**src/rtl/comparator_search_ctrl.sv**
```systemverilog
// rtl/comparator_search_ctrl.sv - binary-search controller driving comparator operand b
// Probes a magnitude comparator until equality, reporting the value, probe count and flag errors.
module comparator_search_ctrl #(
    parameter int WIDTH = 3
) (
    input  logic             clk_i,
    input  logic             rst_i,
    input  logic             start_i,
    output logic [WIDTH-1:0] guess_o,
    input  logic             cmp_lt_i,
    input  logic             cmp_gt_i,
    input  logic             cmp_eq_i,
    output logic             busy_o,
    output logic             done_o,
    output logic [WIDTH-1:0] result_o,
    output logic [WIDTH:0]   probes_o,
    output logic             error_o
);

    localparam logic [WIDTH-1:0] MAX_VAL = '1;
    localparam logic [WIDTH:0]   ONE_X   = 1;

    typedef enum logic [1:0] {
        S_IDLE,
        S_PROBE,
        S_DONE
    } state_e;

    state_e           state_q, state_d;
    logic [WIDTH-1:0] lo_q, lo_d;
    logic [WIDTH-1:0] hi_q, hi_d;
    logic [WIDTH-1:0] guess_q, guess_d;
    logic [WIDTH-1:0] result_q, result_d;
    logic [WIDTH:0]   probes_q, probes_d;
    logic             error_q, error_d;

    // Bounds are held one bit wider so a bad update shows up as lo > hi rather than wrapping.
    logic [WIDTH:0]   lo_ext, hi_ext, mid_sum;
    logic             narrow;

    always_comb begin
        state_d  = state_q;
        lo_d     = lo_q;
        hi_d     = hi_q;
        guess_d  = guess_q;
        result_d = result_q;
        probes_d = probes_q;
        error_d  = error_q;
        lo_ext   = {1'b0, lo_q};
        hi_ext   = {1'b0, hi_q};
        mid_sum  = '0;
        narrow   = 1'b0;

        case (state_q)
            S_IDLE: begin
                if (start_i) begin
                    lo_d     = '0;
                    hi_d     = MAX_VAL;
                    mid_sum  = {1'b0, MAX_VAL};
                    guess_d  = mid_sum[WIDTH:1];
                    probes_d = '0;
                    error_d  = 1'b0;
                    state_d  = S_PROBE;
                end
            end
            S_PROBE: begin
                probes_d = probes_q + ONE_X;
                case ({cmp_lt_i, cmp_gt_i, cmp_eq_i})
                    3'b001: begin
                        result_d = guess_q;
                        state_d  = S_DONE;
                    end
                    3'b100: begin
                        if (guess_q == '0) begin
                            error_d = 1'b1;
                            state_d = S_DONE;
                        end else begin
                            hi_ext = {1'b0, guess_q} - ONE_X;
                            narrow = 1'b1;
                        end
                    end
                    3'b010: begin
                        if (guess_q == MAX_VAL) begin
                            error_d = 1'b1;
                            state_d = S_DONE;
                        end else begin
                            lo_ext = {1'b0, guess_q} + ONE_X;
                            narrow = 1'b1;
                        end
                    end
                    default: begin
                        error_d = 1'b1;
                        state_d = S_DONE;
                    end
                endcase

                if (narrow) begin
                    if (lo_ext > hi_ext) begin
                        error_d = 1'b1;
                        state_d = S_DONE;
                    end else begin
                        lo_d    = lo_ext[WIDTH-1:0];
                        hi_d    = hi_ext[WIDTH-1:0];
                        mid_sum = lo_ext + hi_ext;
                        guess_d = mid_sum[WIDTH:1];
                    end
                end
            end
            S_DONE: begin
                state_d = S_IDLE;
            end
            default: begin
                state_d = S_IDLE;
            end
        endcase
    end

    always_ff @(posedge clk_i or posedge rst_i) begin
        if (rst_i) begin
            state_q  <= S_IDLE;
            lo_q     <= '0;
            hi_q     <= '0;
            guess_q  <= '0;
            result_q <= '0;
            probes_q <= '0;
            error_q  <= 1'b0;
        end else begin
            state_q  <= state_d;
            lo_q     <= lo_d;
            hi_q     <= hi_d;
            guess_q  <= guess_d;
            result_q <= result_d;
            probes_q <= probes_d;
            error_q  <= error_d;
        end
    end

    assign guess_o  = guess_q;
    assign result_o = result_q;
    assign probes_o = probes_q;
    assign error_o  = error_q;
    assign busy_o   = (state_q == S_PROBE);
    assign done_o   = (state_q == S_DONE);

endmodule

```
**config.mk**
```make
export PLATFORM = ihp-sg13g2
export DESIGN_NAME = comparator_search_ctrl
export DESIGN_NICKNAME = d
export VERILOG_FILES = /design/src/rtl/comparator_search_ctrl.sv
export SDC_FILE = /design/constraint.sdc
export NUM_CORES = 1
export LEC_CHECK = 0
export BUFFER_PORTS_ARGS = -buffer_cell sg13g2_buf_2
export CAP_MARGIN = 10
export CORE_MARGIN = 20
export CORE_UTILIZATION = 55
export DETAILED_ROUTE_END_ITERATION = 10
export GPL_ROUTABILITY_DRIVEN = 0
export PLACE_DENSITY_LB_ADDON = 0.2
export SYNTH_ARGS = -nofsm -noshare
export SYNTH_HDL_FRONTEND = slang
export SYNTH_SLANG_ARGS = --single-unit
```
**constraint.sdc**
```tcl
create_clock -name clk_i -period 1.6 [get_ports clk_i]
set_input_delay 0.16 -clock clk_i [delete_from_list [all_inputs] [get_ports clk_i]]
set_output_delay 0.16 -clock clk_i [all_outputs]
set_load 0.02 [all_outputs]
```
# After elaboration in Yosys (flattened, before gate mapping)
# Cells that the tools add are included.
[word_totals] register_bits=19 latchBits=0 mem_bits_rw=0 romBits=0 out_inout_bits=13 elab_cells=65 memories=0
[classes] add_sub_neg=4 n_mul=0 div_mod_pow=0 magnitude_cmp=1 n_eq_ne=9 shifts=0 muxes=38 bitwise_logic=0 n_reduce_logical=6
[ops] operator="4-bit 2-to-1 mux" n=7
[ops] operator="3-bit 2-to-1 mux" n=9
[ops] operator="3-bit one-hot mux with 2 select lines" n=3
[ops] operator="2-bit 2-to-1 mux" n=5
[ops] operator="1-bit 2-to-1 mux" n=8
[ops] operator="2-bit one-hot mux with 2 select lines" n=2
[ops] operator="4-bit one-hot mux with 2 select lines" n=1
[ops] operator="3-bit == test (second input constant)" n=2
[ops] operator="3-bit by 1-bit adder with 4-bit output (second input constant)" n=1
[ops] operator="4-bit by 1-bit adder with 4-bit output (second input constant)" n=1
[ops] operator="4-bit adder" n=1
[ops] operator="4-bit greater-than comparator" n=1
[ops] operator="2-bit inequality test (second input constant)" n=2
[ops] operator="1-bit one-hot mux with 2 select lines" n=2
[ops] operator="2-bit AND reduction" n=2
[ops] operator="4-bit AND reduction" n=1
[ops] operator="3-bit by 1-bit subtractor with 4-bit output (second input constant)" n=1
[ops] operator="3-bit by 1-bit == test with 1-bit output (second input constant)" n=1
[ops] operator="3-bit by 2-bit == test with 1-bit output (second input constant)" n=1
[ops] operator="3-bit logical NOT" n=1
[ops] operator="1-bit one-hot mux with 3 select lines" n=1
[ops] operator="2-bit by 1-bit == test with 1-bit output (second input constant)" n=1
[ops] operator="2-bit == test (second input constant)" n=1
[ops] operator="2-bit logical NOT" n=1
[ops] operator="2 further kinds" n=2

# Longest topological paths before layout
# Gate-level depths: netlist of the first run.
[depth] word_depth=8 depth_mapped=11 ltp_nobuf=8

# Least setup slack after synthesis of the first run
# Ideal clock, no wire load.
[synth_path] path_kind="register to register" from="register guess_q[0], in the netlist guess_o[0]" to="register guess_q[2], in the netlist guess_o[2]" setup_time_ps=122 t_arrival_ps=1352 setup_slack_ps=126 stages_incl_launch_ff=10 synth_period_minus_slack_ps=1474 path_cell_list="dfrbpq_1 -> buf_8 -> inv_2 -> nor3_1 -> nor2_1 -> o21ai_1 -> a21oi_1 -> a221oi_1 -> buf_2 -> mux2_1"
[synth_between] elab_chain_cells=8 elab_cells_between_ends=22 cone_classes="add/sub: 3; order compare: 1; eq/ne: 3; mux: 13; reduce/logical: 2"
[synth_rtl] element="start: declaration" line_no="32" text="logic [WIDTH-1:0] guess_q, guess_d;"
[synth_rtl] element="start signal: assignment" line_no="131" text="guess_q <= guess_d;"
[synth_rtl] element="3-bit by 1-bit adder with 4-bit output, or another cell as far along" line_no="87" text="lo_ext = {1'b0, guess_q} + ONE_X;"
[synth_rtl] element="4-bit 2-to-1 mux (on tied branches)" line_no="83, 74"
[synth_rtl] element="4-bit 2-to-1 mux" line_no="68" text="case ({cmp_lt_i, cmp_gt_i, cmp_eq_i})"
[synth_rtl] element="4-bit 2-to-1 mux" line_no="54" text="case (state_q)"
[synth_rtl] element="4-bit adder" line_no="104" text="mid_sum = lo_ext + hi_ext;"
[synth_rtl] element="3-bit 2-to-1 mux" line_no="98" text="if (lo_ext > hi_ext) begin"
[synth_rtl] element="3-bit 2-to-1 mux" line_no="97" text="if (narrow) begin"
[synth_rtl] element="3-bit one-hot mux with 2 select lines" line_no="54"
# Several ways; a longest one is shown, not always the timed one. The select of a mux whose other input is x is not followed.
# A chain may end at the register's enable or synchronous reset.

# Worst setup path in the final report of the first run
[layout_path] from="register guess_q[1], in the netlist guess_o[1]" to="register guess_q[2], in the netlist guess_o[2]"
# The elaborated chain is that of the path after synthesis.

==> results of run 1 <==
==> cells by family (layout without fill, tap and decap cells) <==
| logic type | Yosys count | in the layout | synth area share |
|---|---|---|---|
| buffers and inverters | 23 | 61 | 0.0911 |
| muxes | 6 | 6 | 0.0467 |
| and+or+nand+nor | 72 | 72 | 0.288 |
| DFF | 19 | 19 | 0.399 |
| AOI/OAI and AO/OA | 34 | 34 | 0.150 |
| xor gates and xnor gates | 4 | 4 | 0.0249 |
==> registers in the layout, indices dropped and copies added (netlist names) <==
signal    flops
lo_q          3
guess_o       3
error_o       1
hi_q          3
probes_o      4
state_q       2
result_o      3
==> layer usage <==
metal | up-vias | global-route usage | part of all wire
Metal1 | 626 | - | -
Metal2 | 517 | 0.160 | 0.54
Metal5 | - | 0 | 0
Metal4 | 0 | 0.00450 | 0.041
Metal3 | 41 | 0.0890 | 0.42
==> Yosys cell counts, drive strengths merged <==
cell	n	share of area
nor2b	6	0.023
or3	2	0.011
nor3	10	0.045
xnor2	4	0.025
a21oi	7	0.027
and3	3	0.016
dfrbpq	19	0.40
mux2	6	0.047
nand3	7	0.027
a21o	5	0.027
nand3b	3	0.016
buf	8	0.055
nor2	18	0.059
or2	3	0.012
o21ai	13	0.051
a221oi	2	0.012
and2	3	0.012
or4	1	0.0062
inv	15	0.036
a22oi	7	0.033
nand2b	6	0.028
nand2	10	0.031
==> per-stage QoR <==
stage	power [mW]	cells	utilization	setup WS [ns]	hold slack [ns]
2_1_floorplan	1.35	158	-	0.126	0.280
5_1_grt	1.81	196	0.665	-0.0160	0.303
6_report	1.70	196	0.665	0.0983	0.290
4_1_cts	1.68	191	0.650	0.0165	0.286
3_5_place_dp	1.51	185	0.637	0.00940	0.276
3_3_place_gp	1.50	185	0.637	0.0149	0.272
==> layout make-up <==
type                            instances  share of cell area
Timing Repair Buffer                   40               0.129
Clock buffer                            5              0.0174
Multi-Input combinational cell        116               0.461
Sequential cell                        19               0.358
Inverter                               15              0.0320
Clock inverter                          1             0.00209
==> worst max-delay path: stages, from the launching register on <==
cell,delay (ns)
dfrbpq_2,0.24
buf_2,0.11
o21ai_1,0.11
inv_1,0.05
a22oi_1,0.14
buf_1,0.11
nor2_1,0.05
a221oi_1,0.18
buf_2,0.13
buf_1,0.10
mux2_1,0.16
==> cells in the final DEF (no fill, tap or decap), types with 2 or more instances in the layout <==
cell	count
xnor2_1	4
nor2b_1	6
a221oi_1	2
and2_1	3
dfrbpq_2	2
nor2_1	16
or2_1	2
nor3_2	3
buf_2	27
nand2b_1	4
buf_1	17
o21ai_1	13
nand3_1	7
a21oi_1	6
nor2_2	2
nand3b_1	3
nand2b_2	2
or3_1	2
a21o_1	5
nor3_1	7
dfrbpq_1	17
nand2_1	10
a22oi_1	7
mux2_1	6
and3_1	3
inv_1	15
==> where the power goes <==
| group | switching [mW] | internal [mW] |
|---|---|---|
| Clock | 0.103 | 0.0641 |
| Combinational | 0.350 | 0.269 |
| Sequential | 0.0913 | 0.819 |
| Total | 0.544 | 1.15 |
==> how the worst max path moves through the flow <==
stage	startpoint	to	cells past startpoint
2_1_floorplan	guess_o[0]	guess_o[2]	9
3_3_place_gp	cmp_lt_i	lo_q[0]	10
3_5_place_dp	cmp_lt_i	lo_q[0]	10
4_1_cts	guess_o[2]	lo_q[0]	10
5_1_grt	guess_o[1]	guess_o[2]	10
6_report	guess_o[1]	guess_o[2]	10
==> repair_timing <==
item	CTS	global route
endpoints found under the setup margin	0	11
hold buffers	0	0
gates resized for setup	0	7
setup buffers	0	5
==> flow_results.org, run 1 <==
** Cells and area
- After filler insertion, the fill cell instance count of the layout stands at 217.
- In the final layout, the multi-input gates occupy 0.00120 sq mm.
- Post-route design area :: 0.00261 sq mm
- In the final layout, the share of cells above drive strength 1 is 0.204.
- Layout area overhead :: 11.8%
- Across the whole layout, storage elements account for a little over 900 sq um.
- Layout Nets :: 203
- 0 antenna diodes ended up in the layout.

** Hold path
- Hold path startpoint :: cmp_lt_i
- The worst hold path terminates at result_o[0].
- Number of instances on the worst hold path :: 4
- The tightest min-delay check is of the in2reg type.

** Placed design
- HPWL after DPL :: roughly 3400 microns
- Instance area at placement :: 0.00249 sq mm
- Count of port buffers added during placement :: 18

** Synthesis
- A synthesized cell averages 14.8 sq um.
- In this run, distinct cell masters in the synthesized netlist total 29.
- Number of warnings reported in the yosys synthesis log :: 1
- Summed instance area of the synthesized netlist :: 0.00233 sq mm
- Flop and latch count out of synthesis :: 19
- Sequential cell area fraction in the yosys report :: 0.399
- Synth Net Count :: between 150 and 200
- Post-Synthesis Cells :: 158

** Setup path
- Setup slack on the worst flop-to-flop path :: between 0.09 and 0.1 ns
- Startpoint of the most critical register-to-register path :: guess_o[1]
- STA puts the critical path data arrival time at 1.58 ns.
- The worst setup path is of the reg2reg kind.
- Critical path data required time :: 1.68 ns
- Largest fanout on the critical path :: 8
- CP startpoint kind :: flip-flop
- The endpoint identified for the worst register-to-register timing path is guess_o[2].
- CP endpoint kind :: flip-flop
- FF-to-FF path depth :: 10

** Clock tree
- The longest clock path from root to sink contains 2 buffers.
- Clock root buffer :: buf_2
- Clock latency at the later pin of the worst-skew pair :: about 0.20 ns
- CTS H-tree lvls :: 2
- Counting the buffers created by CTS gives 5.
- Reg clk slew, reported paths :: 0.06 ns
- Clock Sink Count :: 19
- CTS tree :: done

** Timing
- Headroom to the max-slew limit came out at 0.888.
- The final number of hold-violating endpoints was 0.
- Minimum period implied by the final worst setup slack :: approximately 1.5 ns
- Setup violations remaining at the end of the flow were counted as 0.
- On the final layout, the worst clock skew is 0.0102 ns.
- For the pin with the worst max-slew slack, the measured transition is 0.282 ns.
- Setup total negative slack on the finished layout was measured at 0 ns.
- The max-fanout violation count is 0.
- Dividing the final minimum period by the clock period gives 0.939.
- The number of slew-limit violations in the final report is 0.
- Timing would allow up to 0.666 GHz.

** Route
- Routed wirelength normalized by instance count :: 23.0 microns
- After detailed routing, the number of remaining DRC violations is 0.
- Total Routed Length :: 4510 microns
- Remaining number of nets flagged by the antenna check after routing :: 0
- The pre-antenna-repair detailed-routing pass consisted of 5 iterations.
- Routed via count :: 1,184
- DR vias/cell :: 6.04
- Routed Metal3 length :: about 1900 microns
- After the first detailed-routing iteration, the DRC count stood at between 90 and 100.
- Detailed routing placed a total of 183 microns of wire on Metal4.
- Metal2 Routed Length :: ~2400 microns

** Global route
- Antenna violations before repair :: 0
- First-pass GRT wire length :: 7190 microns
- For this run the aggregate overflow at the end of global routing stands at 0.
- Across every metal layer, demand over resource in global routing totals 0.0607.
- Via count of the first global-routing pass :: 1,211
- Largest net degree at the start of global routing :: 9

** Floorplan
- Die outline height :: 105 microns
- Num tapcells :: 0
- From left edge to right edge, the die measures 105 microns.
- Placeable core region :: 0.00392 sq mm
- Top-level I/O count :: 19
- Row generation in the floorplan step produced 16 rows.
- Effective utilization at floorplan :: 0.595
- Die ar. :: 0.0110 sq mm

** Pwr
- For this design the static power due to leakage is 93.2 nW.
- Maximum VDD drop :: 3.58 mV
- For this design the ratio of total power to cell area is 651 mW/mm^2.

** Flow run
- Max-capacitance violation count :: 0

** Status
- Run status :: completed
(Power assumes the default switching activity.)
==> inputs of run 2 (changes only) <==
--- a/config.mk
+++ b/config.mk
@@ -11,7 +11,7 @@
 export CORE_UTILIZATION = 55
 export DETAILED_ROUTE_END_ITERATION = 10
 export GPL_ROUTABILITY_DRIVEN = 0
-export PLACE_DENSITY_LB_ADDON = 0.2
+export PLACE_DENSITY = 0.76
 export SYNTH_ARGS = -nofsm -noshare
 export SYNTH_HDL_FRONTEND = slang
 export SYNTH_SLANG_ARGS = --single-unit
==> run 2 against run 1 <==
  * Worst hold slack gained 0.020 ns
  * Register-to-register slack better by 0.04 ns
  * Critical path depth shrank 1
  * Setup slack improved by 0.041 ns
  * Sequential share of layout area up 0.63 points
  * Cell count down 2.0%
  * Die area unchanged
  * Non-clock buffer count decreased by 4
  * Clock skew decreased by 0.0028 ns
  * Count of clock-buffer cells in the layout is the same
  * Critical endpoint is now hi_q[2]
==> flow_results.org, run 2 (synthesis gave the netlist of run 1 again) <==
** Timing
- Final-report setup violation count :: 0 (unchanged)
- Clk_skew :: 0.00732 ns (was 0.0102 ns)
- Achievable clock frequency :: 0.685 GHz (was 0.666 GHz)
- The number of slew-limit violations in the final report came to 0 (unchanged).
- The time the worst path needs with I/O delays and setup is 1.46 ns (was 1.50 ns).
- Post-route clock period utilization :: 0.913 (was 0.939)
- The slew at the pin closest to its max-slew limit is 0.336 ns (was 0.282 ns).
- Setup TNS :: 0 ns (unchanged)
- Setup repair after global routing left no endpoint under its margin.
- Count of endpoints failing hold in the final timing report :: 0 (unchanged)
- Max-slew headroom at the worst pin :: 0.866 (was 0.888)
- The max-fanout violation count was 0 (unchanged).

** Cells and area
- Diode count :: 0 (unchanged)
- The net count of the finished layout came to 199 (was 203).
- The area of the multi-input gates is 0.00120 sq mm (about the same).
- Fraction of layout instances using a drive strength above 1 :: 0.198 (was 0.204)
- The most frequent standard cell in the layout excluding fill and tap cells is buf_2 (unchanged).
- Most frequent cells in the layout: buf_2 (25), nor2_1 (16), dfrbpq_1 (16), buf_1 (16), inv_1 (15) (was buf_2 (27), dfrbpq_1 (17), buf_1 (17), nor2_1 (16), inv_1 (15)).
- Layout area overhead :: 10.1% (was 11.8%)
- The number of flip-flops in the largest register came to 4 (unchanged).
- The layout filler cell count was 218 (was 217).
- Area taken by flip-flops and latches :: 936 sq um (was 934 sq um)

** Global route
- The largest net degree at the start of global routing came to 9 (unchanged).
- Antenna violations before repair :: 0 (unchanged)
- The overall global routing resource usage came to 0.0605 (was 0.0607).
- The leftover overflow at the end of global routing came to 0 (unchanged).
- The first-pass GRT wire length was 7210 microns (was 7190 microns).
- The number of global-route vias before repair is 1,224 (was 1,211).

** Floorplan
- Die span in x :: 105 microns (unchanged)
- The number of placement rows came to 16 (unchanged).
- Effective utilization at floorplan :: 0.595 (unchanged)
- The top-level I/O count was 19 (unchanged).
- The tapcell count was 0 (unchanged).
- The die height came to 105 microns (unchanged).
- The floorplan die area came to 0.0110 sq mm (unchanged).
- The core region area came to 0.00392 sq mm (unchanged).

** Placed design
- Count of port buffers added during placement :: 18 (unchanged)
- HPWL after DPL :: 3570 microns (was 3420 microns)

** Clock tree
- The cell at the root of the clock tree is buf_2 (unchanged).
- The clock sink total is 19 (unchanged).
- The total clock buffers created by CTS was 5 (unchanged).
- Clock latency at the later pin of the worst-skew pair :: 0.19 ns (was 0.20 ns)
- The maximum number of buffers from clock root to sink came to 2 (unchanged).
- The maximum level of the CTS H-tree is 2 (unchanged).
- CTS tree :: done (unchanged)
- Reg clk slew, reported paths :: 0.06 ns (about the same)

** Pwr
- The static leakage was 94.0 nW (was 93.2 nW).
- Comb power frac :: 0.357 (was 0.365)
- PD cells :: 660 mW/mm^2 (was 651 mW/mm^2)
- The clock network power share is 0.101 (was 0.099).
- Total Power :: 1.69 mW (was 1.70 mW)
- The internal power consumption is 1.14 mW (was 1.15 mW).
- The worst supply voltage drop on vdd came to 6.20 mV (was 3.58 mV).
- The net switching share of the total power was 0.327 (was 0.321).
- P_sw :: 555 uW (was 544 uW)
- Reg power frac :: 0.542 (was 0.536)

** Setup path
- The element type at the critical path end is a flip-flop (unchanged).
- CP startpoint kind :: flip-flop (unchanged)
- Largest fanout on the critical path :: 7 (was 8)
- The critical path data arrival time came to 1.52 ns (was 1.58 ns).
- Critical path data required time :: 1.66 ns (was 1.68 ns)
- Critical Setup Path Class :: reg2reg (unchanged)

** Route
- Routed via count :: 1,239 (was 1,184)
- The number of nets with antenna violations after detailed routing came to 0 (unchanged).
- The number of detailed-routing iterations run before antenna repair is 4 (was 5).
- Total Routed Length :: 4590 microns (was 4510 microns)
- The iteration-0 DRC count of the detailed router came to 67 (was 97).
- DRC Markers :: 0 (unchanged)
- DR vias/cell :: 6.45 (was 6.04)
- The routed wire length per instance is 23.9 microns (was 23.0 microns).

** Hold path
- Worst hold path type :: reg2reg (was in2reg)

** Status
- Run status: completed (unchanged).

** Flow run
- The count of maximum capacitance violations came to 0 (unchanged).
run 2: cell types whose count changed in the layout (fill, tap and decap cells not counted):
cell / delta
dfrbpq_2: +1
a21oi_2: -1
buf_4: -1
a21oi_1: +1
buf_1: -1
dfrbpq_1: -1
nor2b_1: -1
buf_2: -2
nor2b_2: +1
run 2: layout make-up:
| class | instances | share of cell area |
|---|---|---|
| multi-input cells | 116 | 0.467 |
| flip-flops and latches | 19 | 0.365 |
| repair buffers | 36 | 0.116 |
| inverters | 15 | 0.0325 |
| clock buffers | 5 | 0.0177 |
| clock inverters | 1 | 0.00212 |
run 2: final timing paths:
check | start | end | slack [ns] | depth (start not counted)
max | guess_o[0] | hi_q[2] | 0.14 | 9
min | error_o | error_o | 0.31 | 2
max reg2reg | guess_o[0] | hi_q[2] | 0.14 | 9
min reg2reg | error_o | error_o | 0.31 | 2
max in group asynchronous | rst_i | hi_q[2] | 0.98 | 3
min in group asynchronous | rst_i | guess_o[0] | 0.32 | 2
run 2: what timing repair did:
item,4_1_cts,5_1_grt
setup endpoints to repair,0,11
resized for setup,0,5
hold buffers,0,0
setup buffers,0,3
run 2: per-stage QoR:
stage | utilization | area, sq um | instances | hold WS (ns) | setup WS, ns
global route | 0.655 | 2570 | 192 | 0.304 | 0.0139
CTS | 0.645 | 2530 | 189 | 0.304 | 0.0474
floorplan | - | 2330 | 158 | 0.280 | 0.126
finish | 0.655 | 2570 | 192 | 0.309 | 0.140
global placement | 0.632 | 2480 | 183 | 0.283 | 0.0506
detailed placement | 0.632 | 2480 | 183 | 0.285 | 0.0434
run 2: routing by layer:
layer | routed length (microns) | share of wire | track usage
Metal5 | 0 | 0 | 0
Metal4 | 262 | 0.057 | 0.000450
Metal3 | 2050 | 0.45 | 0.0959
Metal2 | 2280 | 0.50 | 0.153
run 2: power groups by stage:
stage          Combinational, mW  Clock, mW  Sequential [mW]
3_5_place_dp               0.594          0            0.920
4_1_cts                    0.598      0.173            0.911
3_3_place_gp               0.578          0            0.917
2_1_floorplan              0.407          0            0.941
5_1_grt                    0.673      0.192            0.932
6_report                   0.605      0.172            0.918
run 2: worst max-delay path, stage by stage (launching register included):
cell and delay [ns]:
dfrbpq_2 0.23, buf_2 0.14, nor3_2 0.07, o21ai_1 0.12, nor2b_2 0.18, a21oi_1 0.09
a221oi_1 0.14, buf_1 0.16, nor3_1 0.07, nor3_1 0.11
==> inputs of run 3 (changes only) <==
--- a/config.mk
+++ b/config.mk
@@ -10,8 +10,8 @@
 export CORE_MARGIN = 20
 export CORE_UTILIZATION = 55
 export DETAILED_ROUTE_END_ITERATION = 10
-export GPL_ROUTABILITY_DRIVEN = 0
-export PLACE_DENSITY = 0.76
+export PLACE_DENSITY = 0.85
+export RECOVER_POWER = 25
 export SYNTH_ARGS = -nofsm -noshare
 export SYNTH_HDL_FRONTEND = slang
 export SYNTH_SLANG_ARGS = --single-unit
==> run 3 against run 2 <==
  * Cell count shrank 1.0%
  * Setup slack gained 0.026 ns
  * Flip-flop and latch count stayed put
  * Clock power down 3%
==> flow_results.org, run 3 (synthesis gave the netlist of run 1 again) <==
** Status
- Run status :: completed (unchanged)

** Floorplan
- Die ar. :: 0.0110 sq mm (unchanged)
- The core region area came to 0.00392 sq mm (unchanged).
- Effective utilization at floorplan :: 0.595 (unchanged)
- The top-level I/O count is 19 (unchanged).
- The number of placement rows came to 16 (unchanged).
- Die outline height :: 105 microns (unchanged)
- The tapcell count came to 0 (unchanged).
- The horizontal die dimension came to 105 microns (unchanged).

** Clock tree
- The cell at the root of the clock tree was buf_2 (unchanged).
- The hold buffer count at CTS is 0 (unchanged).
- The maximum number of buffers from clock root to sink was 2 (unchanged).
- The maximum level of the CTS H-tree is 2 (unchanged).
- Reg clk slew, reported paths :: 0.05 ns (was 0.06 ns)
- The total clock buffers created by CTS was 5 (unchanged).
- Clock Sink Count :: 19 (unchanged)
- Clock latency at the later pin of the worst-skew pair :: 0.20 ns (was 0.19 ns)
- The clock tree from TritonCTS is done (unchanged).

** Setup path
- The largest driver fanout on the critical path was 7 (unchanged).
- Last element of the critical path :: lo_q[0] (was hi_q[2])
- Setup slack on the worst flop-to-flop path :: 0.17 ns (was 0.14 ns)
- Stage delay of the slowest cell on the critical path :: 0.22 ns (was 0.23 ns)
- The critical path data arrival time came to 1.51 ns (was 1.52 ns).
- Critical Setup Path Class :: reg2reg (unchanged)
- The worst setup path startpoint is guess_o[2] (was guess_o[0]).
- The capture point of the worst reg-to-reg path is lo_q[0] (was hi_q[2]).
- The kind of start point of the critical path is a flip-flop (unchanged).
- Startpoint of the most critical register-to-register path :: guess_o[2] (was guess_o[0])
- CP endpoint kind :: flip-flop (unchanged)
- The path depth of the worst reg2reg path was 9 (unchanged).
- The cell type of the slowest stage on the worst timing path is dfrbpq_1 (was dfrbpq_2).
- The data required time of the worst path is 1.68 ns (was 1.66 ns).
- The cell repeated most along the worst path is o21ai_1 (was nor3_1).
- Critical-path cell list :: buf_1 -> and2_1 -> o21ai_1 -> nor2b_1 -> a21oi_1 -> a221oi_1 -> buf_2 -> a21o_1 -> o21ai_1 (was buf_2 -> nor3_2 -> o21ai_1 -> nor2b_2 -> a21oi_1 -> a221oi_1 -> buf_1 -> nor3_1 -> nor3_1)

** Cells and area
- The synthesis-to-layout area growth was 9.34% (was 10.1%).
- Max reg flops :: 4 (unchanged)
- The most frequent standard cell in the layout excluding fill and tap cells is buf_2 (unchanged).
- The net count of the finished layout is 197 (was 199).
- The fraction of final layout cells with drive strength greater than 1 is 0.195 (was 0.198).
- The antenna diode count was 0 (unchanged).
- Most frequent cells in the layout: buf_2 (27), dfrbpq_1 (18), nor2_1 (16), inv_1 (15), o21ai_1 (13) (was buf_2 (25), nor2_1 (16), dfrbpq_1 (16), buf_1 (16), inv_1 (15)).
- The layout filler cell count was 214 (was 218).

** Route
- DRT Pass-1 Iters :: 4 (unchanged)
- The number of nets with antenna violations after detailed routing came to 0 (unchanged).
- DRC Markers :: 0 (unchanged)
- The total number of vias came to 1,184 (was 1,239).
- Total Routed Length :: 4110 microns (was 4590 microns)
- The routed wire length per instance was 21.6 microns (was 23.9 microns).
- The per-cell via count in the routed design is 6.23 (was 6.45).
- Violation count after the first detailed-routing iteration :: 107 (was 67)

** Global route
- The leftover overflow at the end of global routing is 0 (unchanged).
- Largest net degree at the start of global routing :: 9 (unchanged)
- Antenna violations before repair :: 0 (unchanged)
- The first-pass GRT wire length is 7100 microns (was 7210 microns).
- The overall global routing resource usage came to 0.0577 (was 0.0605).
- Via count of the first global-routing pass :: 1,194 (was 1,224)

** Timing
- Count of endpoints failing hold in the final timing report :: 0 (unchanged)
- Min Hold Slack :: 0.298 ns (was 0.309 ns)
- Post-route clock period utilization :: 0.897 (was 0.913)
- Unrepaired setup endpoints after global routing: false (unchanged).
- The total setup violations reported at the end of the flow was 0 (unchanged).
- The max-fanout violation count is 0 (unchanged).
- The time the worst path needs with I/O delays and setup was 1.43 ns (was 1.46 ns).
- The sum of negative setup slack is 0 ns (unchanged).
- The worst-case headroom to the max-slew limit is 0.891 (was 0.866).
- The setup skew after layout was 0.0142 ns (was 0.00732 ns).
- Slew @ Worst Pin :: 0.272 ns (was 0.336 ns)
- The number of slew-limit violations in the final report came to 0 (unchanged).
- Achievable clock frequency :: 0.697 GHz (was 0.685 GHz)

** Pwr
- Maximum VDD drop :: 4.45 mV (was 6.20 mV)
- The static leakage was 97.3 nW (was 94.0 nW).
- PD cells :: 652 mW/mm^2 (was 660 mW/mm^2)

** Flow run
- The count of maximum capacitance violations is 0 (unchanged).

** Placed design
- The number of buffers added on ports is 18 (unchanged).
- Routability-driven placement finished with a final weighted congestion of around 0.47.
- The HPWL reported at the end of detailed placement came to 3320 microns (was 3570 microns).

** Hold path
- Worst hold path type :: reg2reg (unchanged)
run 3: critical path: cells and delay by family (launching register included):
kind	cells	cell delay (ns)
AOI/OAI and AO/OA	5	0.51
buffers and inverters	2	0.29
and+or+nand+nor	2	0.29
DFF	1	0.22
run 3: per-stage QoR:
stage | total power [mW] | util | std cells | setup slack [ns] | instance area, sq um
2_1_floorplan | 1.35 | - | 158 | 0.126 | 2330
3_3_place_gp | 1.47 | 0.631 | 183 | 0.0933 | 2470
3_5_place_dp | 1.49 | 0.631 | 183 | 0.0593 | 2470
4_1_cts | 1.66 | 0.644 | 189 | 0.0723 | 2530
5_1_grt | 1.77 | 0.650 | 190 | 0.00571 | 2550
6_report | 1.66 | 0.650 | 190 | 0.166 | 2550
run 3: area by class of cell:
class / instances / area (sq um) / area share
Sequential cell: 19 / 933 / 0.366
Multi-Input combinational cell: 116 / 1200 / 0.469
Inverter: 15 / 83.5 / 0.0327
Clock inverter: 1 / 5.44 / 0.00214
Clock buffer: 5 / 45.4 / 0.0178
Timing Repair Buffer: 34 / 287 / 0.112
run 3: worst min path at each step:
stage	start	end	slack, ns	depth (start not counted)
after CTS	result_o[0]	result_o[0]	0.30	2
after detailed placement	result_o[0]	result_o[0]	0.28	2
after floorplan	lo_q[1]	lo_q[1]	0.28	2
after global placement	result_o[0]	result_o[0]	0.27	2
final	result_o[0]	result_o[0]	0.30	2
after global routing	result_o[0]	result_o[0]	0.31	2
run 3: power breakdown:
group          switching, mW  internal, mW
sequential            0.0864         0.818
clock                  0.102        0.0640
combinational          0.340         0.253
total                  0.528          1.13
run 3: repair_timing:
action	in CTS	in global routing
setup endpoints to repair	0	11
resized for setup	0	6
setup buffers	0	1
run 3: layer usage:
metal / wire length (microns) / GRT usage
Metal5: 0 / 0
Metal4: 193 / 0
Metal3: 1680 / 0.0840
Metal2: 2230 / 0.157
